<file path="config.mk">
export PLATFORM = ihp-sg13g2
export DESIGN_NAME = alarm_match_ctrl
export DESIGN_NICKNAME = d
export VERILOG_FILES = /design/src/rtl/alarm_match_ctrl_pkg.sv /design/src/rtl/alarm_match_ctrl_sec_timer.sv /design/src/rtl/alarm_match_ctrl.sv
export SDC_FILE = /design/constraint.sdc
export NUM_CORES = 1
export LEC_CHECK = 0
export ABC_AREA = 1
export ABC_CLOCK_PERIOD_IN_PS = 1500
export BUFFER_PORTS_ARGS = -buffer_cell sg13g2_buf_2
export CAP_MARGIN = 20
export CORE_ASPECT_RATIO = 1.5
export CORE_UTILIZATION = 24
export DETAILED_ROUTE_END_ITERATION = 7
export SYNTH_ARGS = -nofsm -noshare
export SYNTH_HDL_FRONTEND = slang
export SYNTH_SLANG_ARGS = --single-unit
export TNS_END_PERCENT = 50
</file>
<file path="constraint.sdc">
create_clock -name clk -period 1.5 [get_ports clk]
set_input_delay 0.3 -clock clk [delete_from_list [all_inputs] [get_ports clk]]
set_output_delay 0.3 -clock clk [all_outputs]
set_load 0.005 [all_outputs]
</file>
<file path="src/rtl/alarm_match_ctrl_pkg.sv">
// Shared definitions for the alarm sequencer: widths, state encoding, time limits.
package alarm_match_ctrl_pkg;

    localparam int unsigned TIME_W  = 6;
    localparam int unsigned TIMER_W = 9;
    localparam int unsigned SNZ_W   = 3;
    localparam int unsigned STATE_W = 2;

    localparam logic [TIME_W-1:0] MAX_SEC = TIME_W'(59);

    typedef enum logic [STATE_W-1:0] {
        ST_IDLE    = 2'd0,
        ST_ARMED   = 2'd1,
        ST_RINGING = 2'd2,
        ST_SNOOZE  = 2'd3
    } alarm_state_e;

    // True when both fields are legal mm:ss values
    function automatic logic time_valid(input logic [TIME_W-1:0] mins,
                                        input logic [TIME_W-1:0] secs);
        return (mins <= MAX_SEC) && (secs <= MAX_SEC);
    endfunction

endpackage

</file>
<file path="src/rtl/alarm_match_ctrl_sec_timer.sv">
// Seconds counter for the ring/snooze phases; flags the tick that reaches the limit.
module alarm_match_ctrl_sec_timer
    import alarm_match_ctrl_pkg::*;
(
    input  logic               clk,
    input  logic               reset,
    input  logic               clr_i,
    input  logic               tick_i,
    input  logic [TIMER_W-1:0] limit_i,
    output logic               done_c
);

    logic [TIMER_W-1:0] count_q;
    logic [TIMER_W:0]   count_inc_c;

    // Extra bit keeps the compare exact even with the counter pinned at all-ones
    assign count_inc_c = {1'b0, count_q} + (TIMER_W+1)'(1);
    assign done_c      = tick_i && (count_inc_c == {1'b0, limit_i});

    // Saturating tick counter with synchronous clear
    always_ff @(posedge clk or posedge reset) begin
        if (reset) begin
            count_q <= '0;
        end else if (clr_i) begin
            count_q <= '0;
        end else if (tick_i && (count_q != '1)) begin
            count_q <= count_inc_c[TIMER_W-1:0];
        end
    end

endmodule

</file>
<file path="src/rtl/alarm_match_ctrl.sv">
// Alarm sequencer: compares mm:ss with the stored alarm, drives ring/flash, handles snooze/dismiss.
module alarm_match_ctrl
    import alarm_match_ctrl_pkg::*;
#(
    parameter int unsigned RING_SECS   = 60,
    parameter int unsigned SNOOZE_SECS = 300,
    parameter int unsigned MAX_SNOOZE  = 3
) (
    input  logic               clk,
    input  logic               reset,
    input  logic               tick_1hz,
    input  logic [TIME_W-1:0]  cur_min,
    input  logic [TIME_W-1:0]  cur_sec,
    input  logic               arm,
    input  logic               set_en,
    input  logic [TIME_W-1:0]  set_min,
    input  logic [TIME_W-1:0]  set_sec,
    input  logic               snooze_btn,
    input  logic               dismiss_btn,
    output logic               ring,
    output logic               flash,
    output logic               set_err,
    output logic [STATE_W-1:0] state
);

    localparam logic [TIMER_W-1:0] RING_LIM   = TIMER_W'(RING_SECS);
    localparam logic [TIMER_W-1:0] SNOOZE_LIM = TIMER_W'(SNOOZE_SECS);
    localparam logic [SNZ_W-1:0]   SNZ_LIM    = SNZ_W'(MAX_SNOOZE);

    alarm_state_e        state_q;
    logic [TIME_W-1:0]   alm_min_q;
    logic [TIME_W-1:0]   alm_sec_q;
    logic [SNZ_W-1:0]    snz_cnt_q;

    logic                set_ok_c;
    logic                match_c;
    logic                in_ring_c;
    logic                in_snz_c;
    logic                snz_exhausted_c;
    logic                timer_en_c;
    logic                timer_clr_c;
    logic [TIMER_W-1:0]  timer_lim_c;
    logic                timer_done_c;

    // Decode of this cycle's requests and phase-timer control
    assign set_ok_c        = set_en && time_valid(set_min, set_sec);
    assign match_c         = tick_1hz && (cur_min == alm_min_q) && (cur_sec == alm_sec_q);
    assign in_ring_c       = (state_q == ST_RINGING);
    assign in_snz_c        = (state_q == ST_SNOOZE);
    assign snz_exhausted_c = (snz_cnt_q >= SNZ_LIM);
    assign timer_en_c      = tick_1hz && (in_ring_c || in_snz_c);
    assign timer_lim_c     = in_ring_c ? RING_LIM : SNOOZE_LIM;
    // Timer restarts on every exit from ringing/snoozing and stays clear elsewhere
    assign timer_clr_c     = !arm || !(in_ring_c || in_snz_c) || set_ok_c || dismiss_btn
                           || (in_ring_c && snooze_btn) || timer_done_c;

    alarm_match_ctrl_sec_timer u_timer (
        .clk     (clk),
        .reset   (reset),
        .clr_i   (timer_clr_c),
        .tick_i  (timer_en_c),
        .limit_i (timer_lim_c),
        .done_c  (timer_done_c)
    );

    assign state = state_q;

    // Alarm registers, set_err pulse and the sequencing FSM with its registered outputs
    always_ff @(posedge clk or posedge reset) begin
        if (reset) begin
            state_q   <= ST_IDLE;
            alm_min_q <= '0;
            alm_sec_q <= '0;
            snz_cnt_q <= '0;
            ring      <= 1'b0;
            flash     <= 1'b0;
            set_err   <= 1'b0;
        end else begin
            set_err <= set_en && !set_ok_c;
            if (set_ok_c) begin
                alm_min_q <= set_min;
                alm_sec_q <= set_sec;
            end

            if (!arm) begin
                state_q   <= ST_IDLE;
                snz_cnt_q <= '0;
                ring      <= 1'b0;
                flash     <= 1'b0;
            end else begin
                case (state_q)
                    ST_IDLE: begin
                        state_q <= ST_ARMED;
                        ring    <= 1'b0;
                        flash   <= 1'b0;
                    end
                    ST_ARMED: begin
                        if (!set_ok_c && match_c) begin
                            state_q <= ST_RINGING;
                            ring    <= 1'b1;
                            flash   <= 1'b1;
                        end
                    end
                    ST_RINGING: begin
                        if (set_ok_c || dismiss_btn || (snooze_btn && snz_exhausted_c)) begin
                            state_q   <= ST_ARMED;
                            snz_cnt_q <= '0;
                            ring      <= 1'b0;
                            flash     <= 1'b0;
                        end else if (snooze_btn) begin
                            state_q   <= ST_SNOOZE;
                            snz_cnt_q <= snz_cnt_q + SNZ_W'(1);
                            ring      <= 1'b0;
                            flash     <= 1'b0;
                        end else if (timer_done_c) begin
                            state_q   <= ST_ARMED;
                            snz_cnt_q <= '0;
                            ring      <= 1'b0;
                            flash     <= 1'b0;
                        end else if (tick_1hz) begin
                            flash <= !flash;
                        end
                    end
                    ST_SNOOZE: begin
                        if (set_ok_c || dismiss_btn) begin
                            state_q   <= ST_ARMED;
                            snz_cnt_q <= '0;
                        end else if (timer_done_c) begin
                            state_q <= ST_RINGING;
                            ring    <= 1'b1;
                            flash   <= 1'b1;
                        end
                    end
                    default: begin
                        state_q <= ST_IDLE;
                        ring    <= 1'b0;
                        flash   <= 1'b0;
                    end
                endcase
            end
        end
    end

endmodule

</file>
# Word level (Yosys, flattened, before mapping)
# Index checks and enable logic that the tools add are counted.
# totals
out_inout_bits,5
reg_bits,29
inputBits,31
word_cells,88
# classes
reduce_logical,29
muxes,31
eq_ne,15
order_cmp,3
addsub,2
# op_table
op,n
9-bit two-way mux,3
3-bit two-way mux,5
2-bit two-way mux,7
6-bit == test,2
"6-bit <= comparator, second input constant",2
1-bit two-way mux,12
1-bit logical AND,11
"9-bit by 1-bit adder with 10-bit output, second input constant",1
10-bit by 9-bit == test with 1-bit output,1
"9-bit != test, second input constant",1
1-bit logical OR,8
1-bit case mux with 4 select lines,2
2-bit case mux with 4 select lines,1
4-bit AND reduction,2
"3-bit by 2-bit != test with 1-bit output, second input constant",2
"3-bit != test, second input constant",2
"6-bit by 4-bit != test with 1-bit output, second input constant",1
3-bit case mux with 2 select lines,1
3-bit AND reduction,2
"5-bit by 3-bit != test with 1-bit output, second input constant",1
"2-bit == test, second input constant",2
1-bit logical NOT,4
"4-bit by 2-bit != test with 1-bit output, second input constant",1
"3-bit by 1-bit adder with 3-bit output, second input constant",1
5 further kinds,5

# Logic depth before layout (Yosys ltp)
# Gate-level depths: netlist of run 1.
# logic_depth
word_depth,9
depth_mapped,14
ltp_nobuf,14

# Modules after synthesis
# From an unflattened synthesis of run 1, not the netlist that was laid out.
# unflattened
cells_unflattened,245
area_unflattened_um2,3304.0
# by_module_without_submodules
mod,area_each_um2,cells_per_inst,n_inst
alarm_match_ctrl,2119.2,148,1
alarm_match_ctrl_sec_timer,1184.8,97,1

# Worst setup path after synthesis of run 1
# Ideal clock, no wire load.
# synth_path
kind,input port to flip-flop
start,input port set_min[5]
end,register flash
setup_ns,0.118
t_required_ns,1.382
setup_slack_ns,0.067
t_arrival_ns,1.316
path_stages,14
cell_sequence,inv_1 nor4_1 nor2_1 nand2_1 buf_4 inv_2 nor2_1 inv_1 nor2_2 nand3_1 nor2_2 nor2_1 nand2_2 nand2_2
# synth_via
elab_chain_len,8
elab_cells_between_ends,14
classes_between,order compare (1); eq/ne (3); mux (3); reduce/logical (7)
# synth_rtl
element,line,text
"start, declared",alarm_match_ctrl.sv:16,"input logic [TIME_W-1:0] set_min,"
6-bit <= comparator (*),alarm_match_ctrl_pkg.sv:21,return (mins <= MAX_SEC) && (secs <= MAX_SEC);
1-bit logical AND (*),alarm_match_ctrl_pkg.sv:21,
1-bit logical AND (*),alarm_match_ctrl.sv:46,"assign set_ok_c = set_en && time_valid(set_min, set_sec);"
1-bit logical OR,"alarm_match_ctrl.sv:105, alarm_match_ctrl.sv:125",
1-bit logical OR,alarm_match_ctrl.sv:105,if (set_ok_c || dismiss_btn || (snooze_btn && snz_exhausted_c)) begin
1-bit two-way mux,alarm_match_ctrl.sv:105,
1-bit case mux with 4 select lines,alarm_match_ctrl.sv:91,case (state_q)
1-bit two-way mux,alarm_match_ctrl.sv:85,if (!arm) begin
"end signal, assigned",alarm_match_ctrl.sv:121,flash <= !flash;
"end, declared",alarm_match_ctrl.sv:21,"output logic flash,"
# Mark *: on every way between the ends. The rest lies on a longest branch, timed or not.
# A chain may end at the register's enable or synchronous reset.

# Worst setup path after layout of run 1
# layout_path
start,register u_timer.count_q[2]
end,register flash
# layout_via
elab_chain_len,8
elab_cells_between_ends,11
classes_between,add/sub (1); eq/ne (3); mux (5); reduce/logical (2)
# layout_rtl
element,line,text
"start, declared",alarm_match_ctrl_sec_timer.sv:13,logic [TIMER_W-1:0] count_q;
"start signal, assigned",alarm_match_ctrl_sec_timer.sv:27,count_q <= count_inc_c[TIMER_W-1:0];
9-bit by 1-bit adder with 10-bit output (*),alarm_match_ctrl_sec_timer.sv:17,"assign count_inc_c = {1'b0, count_q} + (TIMER_W+1)'(1);"
10-bit by 9-bit == test with 1-bit output (*),alarm_match_ctrl_sec_timer.sv:18,"assign done_c = tick_i && (count_inc_c == {1'b0, limit_i});"
1-bit logical AND (*),alarm_match_ctrl_sec_timer.sv:18,
1-bit two-way mux,alarm_match_ctrl.sv:115,end else if (timer_done_c) begin
1-bit two-way mux,alarm_match_ctrl.sv:110,end else if (snooze_btn) begin
1-bit two-way mux,alarm_match_ctrl.sv:105,
1-bit case mux with 4 select lines,alarm_match_ctrl.sv:91,
1-bit two-way mux,alarm_match_ctrl.sv:85,
# Marks and branches as above.

==> results.py, run 1 <==
metrics = {
    "run_status": {
        "status": "finished clean",
    },
    "cts": {
        "cts-root-buf": "buf_4",
        "cts.reportedPaths.clkPinSlew_ns": 0.05,
        "clock-sinks": 28,
        "ctsHoldBuffers": 0,
        "htreeDepth": 2,
        "clock_latency_ns": 0.19,
        "clockBufferDepth": 2,
        "cts_tree": "done",
        "cts_made_buffers": 5,
    },
    "floorplanning": {
        "design.core.area_um2": 11900,
        "die_x_um": 125,
        "die-area_um2": 21300,
        "die_y_um": 170,
        "io_pins": 36,
        "num_rows": 35,
        "initial_core_util_pct": 24.7,
        "taps": 0,
    },
    "worst_setup_path": {
        "r2r_slack_ns": 0.07,
        "arrival_ns": 1.52,
        "crit_path_start_kind": "flop",
        "r2r-start": "u_timer.count_q[2]",
        "slowest_stage": "dfrbpq_2",
        "r2r-end": "flash",
        "cp_cell_sequence": "nand2_2 -> nor2_2 -> nand3_1 -> nor2b_2 -> nand3_1 -> buf_1 -> nand3_1 -> nor2_2 -> nand2_2 -> nand3_1 -> buf_2 -> nor2_2 -> nor2_1 -> nand2_2 -> nand2_2",
        "criticalPathCategory": "reg2reg",
        "critPathMaxStageDelay_ns": 0.20,
        "end_kind": "flop",
        "cp_max_fo": 4,
        "ff2ff_path_depth": 15,
        "cp.required_ns": 1.58,
    },
    "logic_synthesis": {
        "yosysTopAreaCellShare_pct": 46.8,
        "synth_cells": 203,
        "ys_warn_count": 1,
        "yosysUniqueCellTypes": 24,
        "synth-seq-cells": 28,
        "yosysTopAreaCell": "dfrbpq_1",
        "avgSynthCellArea_um2": 14.4,
        "syn-num-nets": 234,
        "synth.top_cells.by_count": "nand2_1 (32), dfrbpq_1 (28), inv_1 (27)",
        "yosysSeqAreaShare_pct": 46.8,
        "synth.area.top_cells": "dfrbpq_1 (47%), nand2_1 (7.9%), nor2_1 (5.4%)",
        "syn_area_um2": 2930,
        "synth-main-ff-cell": "dfrbpq_1",
        "synth_most_common_cell": "nand2_1",
    },
    "place": {
        "dp_hpwl_um": 4780,
        "place.gp.congestion": 0.504,
        "io_buffers": 35,
        "place_area_um2": 3360,
    },
    "final_layout": {
        "n_fill_cell": 827,
        "area_growth_pct": 21.5,
        "drive_gt1_share_pct": 24.3,
        "fin_area_um2": 3560,
        "diodes": 0,
        "finalNetCount": 305,
        "utilization_pct": 30.0,
    },
    "hold_path": {
        "min_from": "set_en",
        "worstHoldPathType": "in2reg",
        "hold_end": "set_err",
        "hold-path-cell-count": 3,
    },
    "grt": {
        "overflow": 0,
        "antenna_found_initial": 0,
        "grt_start_max_net_pins": 9,
        "grtUsageTotal_pct": 3.88,
        "grt_pass1_vias": 1484,
        "grt_pass1_wl_um": 9020,
    },
    "timing": {
        "timing.fmax_mhz": 698,
        "maxSlewHeadroom_pct": 91.0,
        "setup-tns-final_ns": 0,
        "hold_viol": 0,
        "slew_violations": 0,
        "finalSetupViolCount": 0,
        "drv_fanout": 0,
        "fin_crit_sh_pct": 95.5,
        "grt_setup_unrepaired": "yes",
        "finClkSkew_ns": 0.00359,
        "worst_slew_pin_slew_ns": 0.225,
        "holdWs_ns": 0.277,
        "layout_min_cycle_time_ns": 1.43,
    },
    "run": {
        "drv_cap": 0,
    },
    "pwr": {
        "power_density_nw_per_um2": 487,
        "ir_drop_v": 0.00480,
        "cellLeakagePower_uw": 0.528,
    },
    "detailed_routing": {
        "drtIter0Drc": 106,
        "avgRoutedWirePerCell_um": 21.3,
        "drc_errors": 0,
        "ant_nets": 0,
        "vias_per_cell": 5.40,
        "drtPass1Iterations": 4,
        "vias": 1468,
        "routed_wl_um": 5790,
    },
}
## cell type report
class                           instances  area (µm²)  area share [%]
Multi-Input combinational cell        144        1390            39.1
Sequential cell                        28        1380            38.7
Timing Repair Buffer                   67         561            15.7
Inverter                               28         154            4.33
Clock buffer                            5        72.6            2.04
## worst max path at each step
| stage | slack (ns) | end | start |
|---|---|---|---|
| global route | -0.03 | snz_cnt_q[0] | u_timer.count_q[1] |
| finish | 0.07 | flash | u_timer.count_q[2] |
| global placement | 0.03 | ring | set_min[3] |
| CTS | 0.02 | flash | u_timer.count_q[1] |
| floorplan | 0.07 | flash | set_min[5] |
| detailed placement | -0.002 | ring | set_min[5] |
## per-layer routing
| layer | track usage (%) | vias to the layer above | wire, µm |
|---|---|---|---|
| Metal2 | 10.7 | 622 | 3360 |
| Metal5 | 0 | - | 0 |
| Metal1 | - | 815 | - |
| Metal3 | 5.53 | 31 | 2260 |
| Metal4 | 0 | 0 | 172 |
## sequential cells by signal (all words and copies together) (netlist names)
register,count
alm_sec_q,6
snz_cnt_q,2
alm_min_q,6
set_err,1
ring,1
flash,1
state,2
u_timer.count_q,9
## cells in the final DEF (no fill, tap or decap)
cell,synthesis,routed
nand2_1,32,29
nor2_2,5,6
dfrbpq_2,0,4
xor2_1,4,4
nor4_1,3,3
buf_1,1,29
inv_1,27,27
inv_2,1,1
nand4_1,4,4
buf_4,1,6
and2_1,2,2
nand2b_1,5,5
nand3_1,15,15
o21ai_1,5,5
buf_2,1,37
nand2_2,7,10
a21oi_2,0,1
nor2_1,22,21
nor2b_2,1,1
mux2_1,7,7
dfrbpq_1,28,24
nor3_1,7,7
a22oi_1,2,2
a21oi_1,11,10
xnor2_1,7,7
nor2b_1,5,5
## report_power, final
group | switching (µW) | total (µW) | internal [µW]
sequential | 40.6 | 1160 | 1120
combinational | 163 | 305 | 142
clock | 143 | 267 | 123
## what timing repair did
| item | CTS | global route |
|---|---|---|
| cloned | 0 | 0 |
| pin swaps | 1 | 7 |
| endpoints found under the hold margin | 0 | 0 |
| resized for setup | 1 | 10 |
| setup buffers | 3 | 10 |
| setup endpoints to repair | 3 | 14 |
## through the flow
step	worst slack, ns	power (µW)	instances
floorplan	0.0667	1350	203
global placement	0.0317	1470	254
detailed placement	-0.00183	1480	254
CTS	0.0220	1750	262
global route	-0.0268	1820	272
finish	0.0668	1730	272
## cell families (layout without fill, tap and decap cells)
| logic type | count (synthesis) | in the layout | share of synthesized area [%] |
|---|---|---|---|
| XOR/XNOR | 11 | 11 | 5.45 |
| AO/OA/AOI/OAI | 18 | 18 | 5.69 |
| buffers and inverters | 31 | 100 | 6.32 |
| flip-flops | 28 | 28 | 46.8 |
| AND/OR/NAND/NOR | 108 | 108 | 31.4 |
| multiplexers | 7 | 7 | 4.33 |
## worst max-delay path: cells and delay by family, from the launching register on
| family | cells | cell delay [ns] |
|---|---|---|
| simple gates | 13 | 0.91 |
| flops | 1 | 0.20 |
| buf+inv | 2 | 0.23 |
No activity file was read; power rests on OpenSTA's default activity.
==> run 2: changes to the inputs <==
SETUP_SLACK_MARGIN = 0.5   (was unset)
==> run 2 against run 1 <==
  * Maximum frequency decreased by 3.9%
  * Via count increased by 1.4%
  * Register-to-register slack got worse by 0.06 ns
  * Final cell count increased by 0.37%
  * Sequential power about the same
  * Count of clock-buffer cells in the layout increased by 3
  * Routed wire length increased by 5.7%
  * Worst hold slack improved by 0.0017 ns
  * Global-route usage increased by 0.17 points
  * Critical path depth increased by 1
  * Setup slack got worse by 0.059 ns
  * Sequential share of layout area decreased by 1.5 points
==> results.py, run 2 (synthesis gave the netlist of run 1 again) <==
metrics = {
    "worst_setup_path": {
        "end_kind": "flop",
        "cp.required_ns": 1.59,
        "criticalPathCategory": "reg2reg",
        "r2r_slack_ns": 0.008,
        "crit_path_start_kind": "flop",
        "setup.worst_path.start": "u_timer.count_q[1]",
        "arrival_ns": 1.58,
        "cp_max_fo": 6,
        "r2r-start": "u_timer.count_q[1]",
    },
    "floorplanning": {
        "num_rows": 35,
        "io_pins": 36,
        "die-area_um2": 21300,
        "die_y_um": 170,
        "initial_core_util_pct": 24.7,
        "taps": 0,
        "design.core.area_um2": 11900,
        "die_x_um": 125,
    },
    "final_layout": {
        "diodes": 0,
        "reg_top3": "u_timer.count_q: 9 flops, alm_min_q: 6 flops, alm_sec_q: 6 flops",
        "area_growth_pct": 26.3,
        "drive_gt1_share_pct": 32.2,
        "top_register": "u_timer.count_q",
        "largest_reg_flops": 9,
        "finalNetCount": 303,
        "final_common_cell": "buf_2",
        "layout_common_cells": "buf_2 (38), nand2_1 (29), buf_1 (26)",
        "fin_area_um2": 3700,
    },
    "timing": {
        "drv_fanout": 0,
        "fin_crit_sh_pct": 99.5,
        "holdWs_ns": 0.279,
        "finClkSkew_ns": 0.00130,
        "timing.fmax_mhz": 670,
        "worst_slew_pin_slew_ns": 0.232,
        "layout_min_cycle_time_ns": 1.49,
        "hold_viol": 0,
        "grt_setup_unrepaired": "yes",
        "finalSetupViolCount": 0,
        "slew_violations": 0,
        "setup-tns-final_ns": 0,
        "maxSlewHeadroom_pct": 90.7,
    },
    "grt": {
        "overflow": 0,
        "antenna_found_initial": 0,
        "grt_start_max_net_pins": 9,
        "grtUsageTotal_pct": 4.05,
        "grt_pass1_vias": 1519,
        "grt_pass1_wl_um": 9370,
    },
    "run": {
        "drv_cap": 0,
    },
    "pwr": {
        "seqPwrFrac_pct": 64.8,
        "p_int_uw": 1410,
        "p_comb_share_pct": 17.9,
        "p_switching_uw": 371,
        "power_uw": 1790,
        "swShare_pct": 20.8,
        "cellLeakagePower_uw": 0.517,
        "p_clk_share_pct": 17.2,
        "ir_drop_v": 0.00389,
        "power_density_nw_per_um2": 483,
    },
    "detailed_routing": {
        "avgRoutedWirePerCell_um": 22.4,
        "routed_wl_um": 6120,
        "drtIter0Drc": 156,
        "vias_per_cell": 5.45,
        "vias": 1488,
        "drtPass1Iterations": 4,
        "ant_nets": 0,
        "drc_errors": 0,
    },
    "cts": {
        "cts_tree": "done",
        "cts-root-buf": "buf_4",
        "clock_latency_ns": 0.20,
        "clock-sinks": 28,
        "clockBufferDepth": 2,
        "htreeDepth": 2,
        "ctsHoldBuffers": 0,
        "cts_made_buffers": 5,
        "cts.reportedPaths.clkPinSlew_ns": 0.05,
    },
    "place": {
        "place.gp.congestion": 0.522,
        "dp_hpwl_um": 4810,
        "place_area_um2": 3370,
        "io_buffers": 35,
    },
    "hold_path": {
        "worstHoldPathType": "in2reg",
        "min_from": "set_min[3]",
    },
    "run_status": {
        "status": "finished clean",
    },
}
run 2: worst paths after layout:
check	depth (start not counted)	endpoint
min reg2reg	2	alm_min_q[2]
min in group asynchronous	2	u_timer.count_q[3]
max	16	flash
max reg2reg	16	flash
max in group asynchronous	3	alm_min_q[3]
min	3	alm_min_q[3]
run 2: power by group through the flow:
stage          clock, µW  sequential, µW  combinational [µW]
3_3_place_gp           0            1170                 302
4_1_cts              323            1160                 313
5_1_grt              351            1170                 363
3_5_place_dp           0            1170                 307
2_1_floorplan          0            1170                 190
6_report             308            1160                 320
run 2: critical path, cell delays in order (launching register included):
cell,delay (ns)
dfrbpq_2,0.20
nand2_2,0.07
nor2_2,0.06
nand3_1,0.11
nor2b_2,0.10
nand3_1,0.18
nand2_1,0.09
nand2_2,0.06
nand2_2,0.05
nand2_2,0.07
nand3_1,0.06
buf_4,0.11
buf_1,0.07
nor2_2,0.03
nor2_2,0.05
nand2_2,0.05
nand2_2,0.03
run 2: cell type report:
type | count | area [µm²]
fill | 839 | 8180
sequential | 28 | 1380
clock buffer | 8 | 94.3
timing repair buffer | 65 | 579
inverter | 28 | 181
multi-input combinational | 144 | 1470
run 2: routing by layer:
layer	track usage (%)	wire, µm	vias to the layer above	part of all wire, %
Metal1	-	-	816	-
Metal3	5.76	2410	20	39
Metal2	11.2	3620	652	59
Metal4	0	88	0	1.4
Metal5	0	0	-	0
run 2: timing repair:
action                                  in CTS  in global routing
hold endpoints to repair                     0                  0
pin swaps                                    5                  8
setup buffers                               12                  6
endpoints found under the setup margin      26                 28
resized for setup                            4                 21
run 2: per-stage QoR:
| step | cells | worst slack, ns | util [%] |
|---|---|---|---|
| after floorplan | 203 | 0.165 | - |
| after global placement | 247 | 0.00847 | 28.4 |
| after detailed placement | 247 | -0.0479 | 28.4 |
| after CTS | 267 | 0.0634 | 30.1 |
| after global routing | 273 | -0.153 | 31.2 |
| final | 273 | 0.00795 | 31.2 |
==> run 3: changes to the inputs <==
ABC_AREA = unset   (was 1)
==> run 3 against run 2 <==
  * Sequential cell count stayed put
  * Largest power group unchanged
  * Critical path type unchanged
  * Critical path depth is 10 lower
  * Via count is 0.74% lower
==> results.py, run 3 <==
metrics = {
    "run_status": {
        "status": "finished clean",
    },
    "logic_synthesis": {
        "yosysTopAreaCellShare_pct": 47.2,
        "avgSynthCellArea_um2": 17.4,
        "synth.top_cells.by_count": "dfrbpq_1 (28), xor2_1 (14), inv_1 (13), mux2_1 (13), a21oi_1 (11)",
        "synth.area.top_cells": "dfrbpq_1 (47%), mux2_1 (8.1%), xor2_1 (7.0%)",
        "ys_warn_count": 1,
        "yosysUniqueCellTypes": 31,
        "synth_cells": 167,
        "yosysTopAreaCell": "dfrbpq_1",
        "synth_most_common_cell": "dfrbpq_1",
        "syn_area_um2": 2900,
        "synth-seq-cells": 28,
        "synth-main-ff-cell": "dfrbpq_1",
        "syn-num-nets": 198,
        "yosysSeqAreaShare_pct": 47.2,
    },
    "final_layout": {
        "largest_reg_flops": 9,
        "reg_top3": "u_timer.count_q: 9 flops, alm_min_q: 6 flops, alm_sec_q: 6 flops",
        "n_fill_cell": 787,
        "layout_common_cells": "buf_2 (39), buf_1 (32), dfrbpq_1 (20)",
        "area_growth_pct": 27.5,
        "final_common_cell": "buf_2",
        "finalNetCount": 273,
        "top_register": "u_timer.count_q",
        "fin_area_um2": 3700,
        "drive_gt1_share_pct": 32.5,
        "diodes": 0,
    },
    "cts": {
        "cts_made_buffers": 5,
        "clock-sinks": 28,
        "cts_tree": "done",
        "htreeDepth": 2,
        "clockBufferDepth": 2,
        "cts.reportedPaths.clkPinSlew_ns": 0.05,
        "clock_latency_ns": 0.21,
        "cts-root-buf": "buf_4",
    },
    "worst_setup_path": {
        "r2r_slack_ns": 0.22,
        "r2r-start": "u_timer.count_q[2]",
        "crit_family": "compound AO/OA/AOI/OAI gates",
        "cp.required_ns": 1.59,
        "criticalPathCategory": "reg2reg",
        "slowest_stage": "dfrbpq_2",
        "r2r-end": "ring",
        "critPathMaxStageDelay_ns": 0.21,
        "cp_max_fo": 4,
        "end_kind": "flop",
        "arrival_ns": 1.37,
        "path_common_cell": "a221oi_1",
        "path_buf_inv": 0,
        "cp_cell_sequence": "nand4_1 -> nor2_2 -> a221oi_1 -> a21o_2 -> a221oi_1 -> mux2_1",
        "crit_path_start_kind": "flop",
        "ff2ff_path_depth": 6,
    },
    "floorplanning": {
        "taps": 0,
        "initial_core_util_pct": 24.6,
        "io_pins": 36,
        "design.core.area_um2": 11800,
        "die_x_um": 125,
        "die-area_um2": 21200,
        "num_rows": 35,
        "die_y_um": 170,
    },
    "place": {
        "io_buffers": 35,
        "dp_hpwl_um": 4650,
        "place_ws_ns": 0.0505,
        "place.gp.congestion": 0.493,
        "place_area_um2": 3290,
    },
    "grt": {
        "grt_pass1_wl_um": 10200,
        "grt_start_max_net_pins": 9,
        "antenna_found_initial": 0,
        "grt_pass1_vias": 1488,
        "overflow": 0,
        "grtUsageTotal_pct": 4.50,
    },
    "detailed_routing": {
        "ant_nets": 0,
        "drtPass1Iterations": 4,
        "drc_errors": 0,
        "drtIter0Drc": 90,
        "avgRoutedWirePerCell_um": 26.2,
        "vias_per_cell": 6.08,
        "vias": 1477,
        "routed_wl_um": 6370,
    },
    "run": {
        "drv_cap": 0,
    },
    "timing": {
        "layout_min_cycle_time_ns": 1.28,
        "finalSetupViolCount": 0,
        "timing.fmax_mhz": 779,
        "grt_setup_unrepaired": "yes",
        "maxSlewHeadroom_pct": 91.5,
        "setup-tns-final_ns": 0,
        "drv_fanout": 0,
        "hold_viol": 0,
        "fin_crit_sh_pct": 85.6,
        "worst_slew_pin_slew_ns": 0.212,
        "holdWs_ns": 0.265,
        "finClkSkew_ns": 0.00815,
        "slew_violations": 0,
        "worst_slack_ns": 0.217,
    },
    "hold_path": {
        "hold-path-cell-count": 2,
        "hold_end": "set_err",
        "worstHoldPathType": "in2reg",
        "min_from": "set_en",
    },
    "pwr": {
        "ir_drop_v": 0.00509,
        "power_density_nw_per_um2": 471,
        "cellLeakagePower_uw": 0.523,
    },
}
-- run 3: changes by cell type after synthesis, sizes merged, moves of 6 or more --
cell,previous run,this run
nor2,27,11
and2,2,8
nand3,15,6
mux2,7,13
nand2,39,8
inv,28,14
xor2,4,14
-- run 3: worst max-delay path by stage --
| stage | start | endpoint | slack [ns] | cells after the start |
|---|---|---|---|---|
| floorplan | state[0] | ring | 0.25 | 8 |
| global placement | tick_1hz | ring | 0.05 | 7 |
| detailed placement | set_min[2] | alm_sec_q[1] | 0.05 | 6 |
| finish | u_timer.count_q[2] | ring | 0.22 | 6 |
| global route | u_timer.count_q[3] | ring | 0.15 | 6 |
| CTS | u_timer.count_q[3] | snz_cnt_q[0] | 0.24 | 7 |
-- run 3: cell type report --
cell class / count / area [µm²] / share of cell area (%)
sequential: 28 / 1390 / 37.4
timing repair buffer: 73 / 673 / 18.2
inverter: 14 / 78.0 / 2.11
clock buffer: 8 / 94.3 / 2.55
multi-input combinational: 120 / 1470 / 39.7
-- run 3: repair_timing --
item | in CTS | in global routing
resized for setup | 17 | 14
hold buffers | 0 | 0
setup buffers | 21 | 3
endpoints found under the setup margin | 24 | 28
pin swaps | 11 | 11
-- run 3: kinds of logic after synthesis --
logic type,after synthesis,synth area share (%)
xor gates and xnor gates,18,8.99
muxes,13,8.12
and+or+nand+nor,65,21.7
AOI/OAI and AO/OA,24,8.93
DFF,28,47.2
buffers and inverters,19,5.06
-- run 3: per-stage QoR --
step / power [µW] / std cells / util (%)
floorplan: 1320 / 167 / -
finish: 1750 / 243 / 31.4
CTS: 1750 / 240 / 30.6
detailed placement: 1410 / 211 / 27.9
global route: 1830 / 243 / 31.4
global placement: 1410 / 211 / 27.9
-- run 3: worst register-to-register path, stage by stage, from the launching register on --
cell and delay (ns):
dfrbpq_2 0.21, nand4_1 0.18, nor2_2 0.12, a221oi_1 0.12
a21o_2 0.17, a221oi_1 0.18, mux2_1 0.20
-- run 3: where the power goes --
part | total, µW | switching, µW | internal (µW)
logic | 306 | 144 | 162
registers | 1130 | 35.1 | 1090
clock network | 315 | 169 | 146
-- run 3: layer usage --
layer	track usage, %	wire [µm]	up-vias
Metal1	-	-	762
Metal2	12.9	3790	673
Metal3	5.91	2450	40
Metal4	0.159	124	2
Metal5	0	7	-
